File: config.mk
export PLATFORM = asap7
export DESIGN_NAME = instruction_fetch_unit
export DESIGN_NICKNAME = d
export VERILOG_FILES = /design/src/rtl/instruction_fetch_unit.sv
export SDC_FILE = /design/constraint.sdc
export NUM_CORES = 1
export LEC_CHECK = 0
export ABC_AREA = 1
export BUFFER_PORTS_ARGS = -buffer_cell BUFx4_ASAP7_75t_R
export CORE_UTILIZATION = 58
export CORNER = TC
export CTS_BUF_LIST = BUFx8_ASAP7_75t_R
export DETAILED_ROUTE_END_ITERATION = 6
export GPL_TIMING_DRIVEN = 0
export PLACE_DENSITY = 0.8
export SLEW_MARGIN = 20
export SYNTH_ARGS = -nofsm -noshare
export SYNTH_HDL_FRONTEND = slang
export SYNTH_SLANG_ARGS = --single-unit
File: constraint.sdc
# times in ps, capacitances in fF
create_clock -name CLK -period 1860 [get_ports CLK]
set_input_delay 372 -clock CLK [delete_from_list [all_inputs] [get_ports CLK]]
set_output_delay 372 -clock CLK [all_outputs]
set_load 1 [all_outputs]
File: src/rtl/instruction_fetch_unit.sv
`default_nettype none
// ============================================================================
// Module  : instruction_fetch_unit
// Brief   : In-order instruction fetch with a credit-limited {pc,instr} queue
// Revision: 1.0
// ============================================================================
module instruction_fetch_unit #(
  parameter int unsigned              ADDRESS_WIDTH     = 32,
  parameter int unsigned              DATA_WIDTH        = 32,
  parameter logic [ADDRESS_WIDTH-1:0] RESET_VECTOR      = '0,
  parameter int unsigned              FETCH_QUEUE_DEPTH = 4
) (
  input  logic                     CLK,
  input  logic                     RESET,
  output logic                     IMEM_REQ_VALID,
  output logic [ADDRESS_WIDTH-1:0] IMEM_REQ_ADDR,
  input  logic                     IMEM_REQ_READY,
  input  logic                     IMEM_RSP_VALID,
  input  logic [DATA_WIDTH-1:0]    IMEM_RSP_DATA,
  input  logic                     REDIRECT_VALID,
  input  logic [ADDRESS_WIDTH-1:0] REDIRECT_PC,
  output logic                     IF_VALID,
  output logic [DATA_WIDTH-1:0]    IF_INSTRUCTION,
  output logic [ADDRESS_WIDTH-1:0] IF_PC,
  input  logic                     ID_READY
);

  localparam int unsigned c_PTR_W   = $clog2(FETCH_QUEUE_DEPTH);
  localparam int unsigned c_CNT_W   = c_PTR_W + 1;
  localparam int unsigned c_ENTRY_W = ADDRESS_WIDTH + DATA_WIDTH;
  localparam logic [ADDRESS_WIDTH-1:0] c_PC_STEP    = ADDRESS_WIDTH'(DATA_WIDTH / 8);
  localparam logic [ADDRESS_WIDTH-1:0] c_ALIGN_MASK = ~(c_PC_STEP - ADDRESS_WIDTH'(1));
  localparam logic [c_CNT_W-1:0]       c_DEPTH      = c_CNT_W'(FETCH_QUEUE_DEPTH);

  logic [ADDRESS_WIDTH-1:0] fetch_pc_q, fetch_pc_d;
  logic [ADDRESS_WIDTH-1:0] rsp_pc_q, rsp_pc_d;
  logic [c_CNT_W-1:0]       count_q, count_d;
  logic [c_CNT_W-1:0]       outstanding_q, outstanding_d;
  logic [c_CNT_W-1:0]       discard_q, discard_d;
  logic [c_PTR_W-1:0]       wr_ptr_q, wr_ptr_d;
  logic [c_PTR_W-1:0]       rd_ptr_q, rd_ptr_d;
  logic [c_ENTRY_W-1:0]     mem_q [FETCH_QUEUE_DEPTH];

  logic                     w_credit_ok;
  logic                     w_req_fire;
  logic                     w_discarding;
  logic                     w_push;
  logic                     w_pop;
  logic                     w_not_empty;
  logic [c_ENTRY_W-1:0]     w_head;
  logic [c_CNT_W:0]         w_in_use;
  logic [ADDRESS_WIDTH-1:0] w_redirect_pc;

  // Queue slots plus requests in flight may never exceed the queue size,
  // so every response is guaranteed a slot when it returns.
  assign w_in_use    = {1'b0, count_q} + {1'b0, outstanding_q};
  assign w_credit_ok = w_in_use < {1'b0, c_DEPTH};

  assign IMEM_REQ_VALID = !RESET && !REDIRECT_VALID && w_credit_ok;
  assign IMEM_REQ_ADDR  = fetch_pc_q;
  assign w_req_fire     = IMEM_REQ_VALID && IMEM_REQ_READY;

  assign w_discarding  = discard_q != '0;
  assign w_push        = IMEM_RSP_VALID && !w_discarding && !REDIRECT_VALID;
  assign w_not_empty   = count_q != '0;
  assign w_pop         = IF_VALID && ID_READY;
  assign w_redirect_pc = REDIRECT_PC & c_ALIGN_MASK;

  assign w_head         = mem_q[rd_ptr_q];
  assign IF_VALID       = w_not_empty && !REDIRECT_VALID;
  assign IF_PC          = w_not_empty ? w_head[c_ENTRY_W-1 -: ADDRESS_WIDTH] : '0;
  assign IF_INSTRUCTION = w_not_empty ? w_head[DATA_WIDTH-1:0] : '0;

  always_comb begin
    fetch_pc_d    = fetch_pc_q;
    rsp_pc_d      = rsp_pc_q;
    count_d       = count_q;
    outstanding_d = outstanding_q;
    discard_d     = discard_q;
    wr_ptr_d      = wr_ptr_q;
    rd_ptr_d      = rd_ptr_q;
    if (REDIRECT_VALID) begin
      // Nothing fires during a redirect, so every live request must be dropped.
      fetch_pc_d    = w_redirect_pc;
      rsp_pc_d      = w_redirect_pc;
      count_d       = '0;
      wr_ptr_d      = '0;
      rd_ptr_d      = '0;
      outstanding_d = outstanding_q - c_CNT_W'(IMEM_RSP_VALID);
      discard_d     = outstanding_q - c_CNT_W'(IMEM_RSP_VALID);
    end else begin
      if (w_req_fire) begin
        fetch_pc_d = fetch_pc_q + c_PC_STEP;
      end
      outstanding_d = outstanding_q + c_CNT_W'(w_req_fire) - c_CNT_W'(IMEM_RSP_VALID);
      if (IMEM_RSP_VALID && w_discarding) begin
        discard_d = discard_q - c_CNT_W'(1);
      end
      if (w_push) begin
        wr_ptr_d = wr_ptr_q + c_PTR_W'(1);
        rsp_pc_d = rsp_pc_q + c_PC_STEP;
      end
      if (w_pop) begin
        rd_ptr_d = rd_ptr_q + c_PTR_W'(1);
      end
      count_d = count_q + c_CNT_W'(w_push) - c_CNT_W'(w_pop);
    end
  end

  always_ff @(posedge CLK or posedge RESET) begin
    if (RESET) begin
      fetch_pc_q    <= RESET_VECTOR;
      rsp_pc_q      <= RESET_VECTOR;
      count_q       <= '0;
      outstanding_q <= '0;
      discard_q     <= '0;
      wr_ptr_q      <= '0;
      rd_ptr_q      <= '0;
    end else begin
      fetch_pc_q    <= fetch_pc_d;
      rsp_pc_q      <= rsp_pc_d;
      count_q       <= count_d;
      outstanding_q <= outstanding_d;
      discard_q     <= discard_d;
      wr_ptr_q      <= wr_ptr_d;
      rd_ptr_q      <= rd_ptr_d;
    end
  end

  // Storage is masked by the count, so it needs no reset.
  always_ff @(posedge CLK) begin
    if (w_push) begin
      mem_q[wr_ptr_q] <= {rsp_pc_q, IMEM_RSP_DATA};
    end
  end

`ifndef SYNTHESIS
  always @(posedge CLK) begin
    if (!RESET) begin
      assert (!(w_push && !w_pop && count_q == c_DEPTH));
      assert (outstanding_q <= c_DEPTH);
    end
  end
`endif

endmodule
`default_nettype wire

Word-level counts from Yosys, hierarchy flattened
Memories as Yosys holds them, arrays and structs flattened.
Cells that the tools add are included.
{ "op_classes": {"n_eq_ne": 0, "magnitude_cmp": 1, "shift": 0, "mux": 16, "add_sub_neg": 11, "multipliers": 0, "n_bitwise": 0, "div_mod_pow": 0, "reduce_logical": 17} }
{ "ops": {"columns": ["op", "n"], "rows": [
  ["32-bit 2-to-1 mux", 6],
  ["32-bit by 3-bit adder with 32-bit output (second input constant)", 2],
  ["3-bit 2-to-1 mux", 4],
  ["3-bit by 1-bit subtractor with 3-bit output", 3],
  ["1-bit logical AND", 8],
  ["2-bit 2-to-1 mux", 4],
  ["2-bit nonzero test", 4],
  ["3-bit by 1-bit adder with 3-bit output", 2],
  ["3-bit nonzero test", 2],
  ["2-bit by 1-bit adder with 2-bit output (second input constant)", 2],
  ["3-bit by 3-bit adder with 4-bit output", 1],
  ["4-bit by 3-bit less-than comparator with 1-bit output (second input constant)", 1],
  ["1-bit zero test", 3],
  ["3-bit by 1-bit subtractor with 3-bit output (second input constant)", 1],
  ["1-bit 2-to-1 mux", 2]
]} }
{ "totals": {"mem_bits_ro": 0, "output_inout_bits": 98, "latch_bits": 0, "ramBits": 256, "mem_count": 1, "reg_bits": 77} }
{ "memory_table": {"columns": ["name", "depth", "word_bits", "rd", "rd_ports_with_merged_regs", "write_ports", "line", "text"], "rows": [
  ["mem_q", 4, 64, 1, 0, 1, "42", "logic [c_ENTRY_W-1:0] mem_q [FETCH_QUEUE_DEPTH];"]
]} }

Longest topological paths before layout
{ "depth": {"word_depth": 7, "mapped_depth": 11, "mapped_depth_nobuf": 10} }

Worst setup path after synthesis
Ideal clock, no wire load.
{ "synth_timing": {"path_type": "in2out", "from": "in RESET", "to": "out IMEM_REQ_VALID", "arrival_ps": 714.0, "required_time_ps": 1488.0, "path_buffers": 1, "path_stages": 4, "setup_slack_ps": 774.0, "cell_sequence": "INVx1 -> AND4x1 -> AND3x1 -> BUFx6f"} }
{ "synth_between": {"elab_chain_len": 3} }
{ "synth_rtl": {"columns": ["item", "line", "text"], "rows": [
  ["from (decl)", "14", "input logic RESET,"],
  ["1-bit zero test (no line)", null, null],
  ["1-bit logical AND (2 in series)", "59", "assign IMEM_REQ_VALID = !RESET && !REDIRECT_VALID && w_credit_ok;"],
  ["to (decl)", "15", "output logic IMEM_REQ_VALID,"]
]} }
No other way between the ends.

Worst setup path in the final report
Ends and elaborated chain as after synthesis.

==> impl_metrics.env <==
export IMPL_status="complete, no violations"
export IMPL_hpwl_microns=3910
export IMPL_cts_made_buffers=40
export IMPL_h_tree_depth=2
export IMPL_ys_top_cells_by_area="DFFHQNx1 (30%), DFFASRHQNx1 (12%), AO21x1 (11%)"
export IMPL_drt_total_wl_microns=5350
export IMPL_postCtsSetupRepairBufs=0
export IMPL_grt_max_degree=32
export IMPL_seq_area_frac_synth_pct=41.9
export IMPL_drive_gt1_share_pct=32.4
export IMPL_firstDrtPassIters=4
export IMPL_finalSetupViolations=0
export IMPL_nNetsFinal=2136
export IMPL_start_kind="input pin"
export IMPL_clockRootBuffer="BUFx8"
export IMPL_die_area_sq_um=496
export IMPL_overflow=0
export IMPL_gp_congestion=0.583
export IMPL_syn_avg_cell_area_sq_um=0.134
export IMPL_drtAntennaViolNets=0
export IMPL_max_freq_mhz=1070
export IMPL_fp_dieW_microns=22.3
export IMPL_syn_area_sq_um=238
export IMPL_synth_cell_types=41
export IMPL_port_buffers=160
export IMPL_hp_class="reg -> reg"
export IMPL_antenna_cells=0
export IMPL_cellLeakagePower_nw=246
export IMPL_synth_main_ff_cell="DFFHQNx1"
export IMPL_die_height_microns=22.3
export IMPL_cp_max_fo=31
export IMPL_coreArea_sq_um=404
export IMPL_path_class="in -> out"
export IMPL_rsz0062_at_grt="false"
export IMPL_clock_sinks=321
export IMPL_wl_per_cell_microns=2.39
export IMPL_p_total_mw=0.834
export IMPL_avgViaCountPerCell=7.59
export IMPL_grt_pass1_wl_microns=8330
export IMPL_hold_viol_final=0
export IMPL_power_ir_vdd_worst_mv=1.22
export IMPL_relSlewSlack_pct=65.4
export IMPL_synthCells=1785
export IMPL_vias=17011
export IMPL_fillCellCount=2170
export IMPL_drc=0
export IMPL_fin_crit_sh_pct=50.4
export IMPL_worst_ep_required_time_ps=1488
export IMPL_tns_ps=0
export IMPL_synth_largest_area_cell="DFFHQNx1"
export IMPL_io_pins=168
export IMPL_pre_cts_slack_ps=925
export IMPL_ys_warn_count=1
export IMPL_drv_cap=0
export IMPL_ys_async_sr_fraction_pct=22.7
export IMPL_tightest_slew_ps=111
export IMPL_cts_clk_slew_worst_paths_ps=15
export IMPL_worstSkewPairLatency_ps=85
export IMPL_areaGrowthSynthToFinish_pct=14.1
export IMPL_cts_resized=0
export IMPL_worstPathArrival_ps=565
export IMPL_synth_top_cell_area_share_pct=30.3
export IMPL_holdBufCountCts=0
export IMPL_first_global_vias=15832
export IMPL_synth_seq_cells=321
export IMPL_start_util_pct=59.1
export IMPL_fin_crit_ps=937
export IMPL_hold_ws_ps=64.9
export IMPL_cp_end_kind="output pin"
export IMPL_cts_buffer_depth=3
export IMPL_fin_ws_ps=923
export IMPL_power_density_cell_area_nw_per_um2=3070
export IMPL_grt_usage_pct=12.9
export IMPL_rows=74
export IMPL_cts_tree="built"
export IMPL_clock_skew_ps=5.36
export IMPL_initialDrtViolationCount=349
export IMPL_slew_violations=0
export IMPL_post_route_util_pct=67.4
==> cells in the mapped netlist (all sizes together), types with 6 or more instances <==
master     count
NAND3         10
NAND2        181
OA211          8
DFFHQN       248
OAI21         46
OR4           12
AND3          29
INV          100
OR3           13
BUF          126
XOR2          25
AOI22          6
NOR2         199
DFFASRHQN     73
AND2          39
OA21         152
AO21         398
AOI21         94
==> critical path, stage by stage <==
cell and delay [ps]:
BUFx4 23, INVx3 25, BUFx16f 33, AND4x1 34, AND3x1 30, BUFx6f 20, BUFx4 23
==> through the flow <==
stage | cells | area (sq um)
finish | 2240 | 272
floorplan | 1860 | 242
CTS | 2240 | 272
global placement | 2168 | 262
global route | 2240 | 272
detailed placement | 2170 | 263
==> cells by family after synthesis <==
logic type                 share of synthesized area (%)
buffers and inverters                               7.17
xor gates and xnor gates                            1.82
and+or+nand+nor                                     18.7
DFF                                                 41.9
AOI/OAI and AO/OA                                   30.2
adders and majority gates                          0.171
other                                             0.0367
==> per-layer routing <==
metal | wire, microns | part of all wire, % | track usage [%]
M2 | 1920 | 36 | 29.3
M3 | 2700 | 50 | 27.1
M4 | 604 | 11 | 3.32
M5 | 133 | 2.5 | 2.79
M6 | 0 | 0 | 0
M7 | 0 | 0 | 0
==> layout by cell type, fill, tap and decap left out, types with 25 or more instances in the layout <==
cell type / count
BUFx4: 160
NOR2x1: 196
BUFx8: 44
AND2x2: 38
INVx1: 117
BUFx2: 64
NAND2x1: 175
AO21x1: 299
OAI21x1: 46
AOI21x1: 94
XOR2x2: 25
DFFASRHQNx1: 73
AND3x1: 29
OA21x2: 152
AO21x2: 99
DFFHQNx1: 248
TIEHIx1: 73
BUFx6f: 31
==> registers in the layout, summed over array words and instances, names as in the netlist <==
name,count
rd_ptr_q,2
discard_q,3
IMEM_REQ_ADDR,30
count_q,3
outstanding_q,3
rsp_pc_q,30
wr_ptr_q,2
mem_q,248
==> where the power goes <==
group / total [mW] / switching, mW / internal (mW) / leakage, nW
Clock: 0.155 / 0.0726 / 0.0825 / 11.3
Combinational: 0.346 / 0.160 / 0.185 / 168
Sequential: 0.333 / 0.0418 / 0.292 / 66.9
Total: 0.834 / 0.274 / 0.559 / 246
==> path summary, 6_finish.rpt <==
check / to / cells past startpoint / startpoint / slack, ps
min in group asynchronous: outstanding_q[2] / 2 / RESET / 303
min reg2reg: mem_q[2][60] / 2 / mem_q[2][60] / 65
max: IMEM_REQ_VALID / 7 / RESET / 923
max in group asynchronous: rsp_pc_q[9] / 4 / RESET / 1463
max reg2reg: outstanding_q[2] / 11 / outstanding_q[1] / 1465
min: mem_q[2][60] / 2 / mem_q[2][60] / 65
==> cell type report <==
class / instances / area, sq um / area share (%)
clock inverter: 26 / 1.21 / 0.445
multi-input combinational: 1236 / 121 / 44.6
timing repair buffer: 162 / 17.0 / 6.24
clock buffer: 44 / 7.70 / 2.83
inverter: 100 / 4.53 / 1.67
sequential: 321 / 100 / 36.8
buffer: 126 / 12.6 / 4.63
tie: 77 / 3.37 / 1.24
tap: 148 / 4.32 / 1.59
Note: power is estimated with default switching activity, not from simulation.
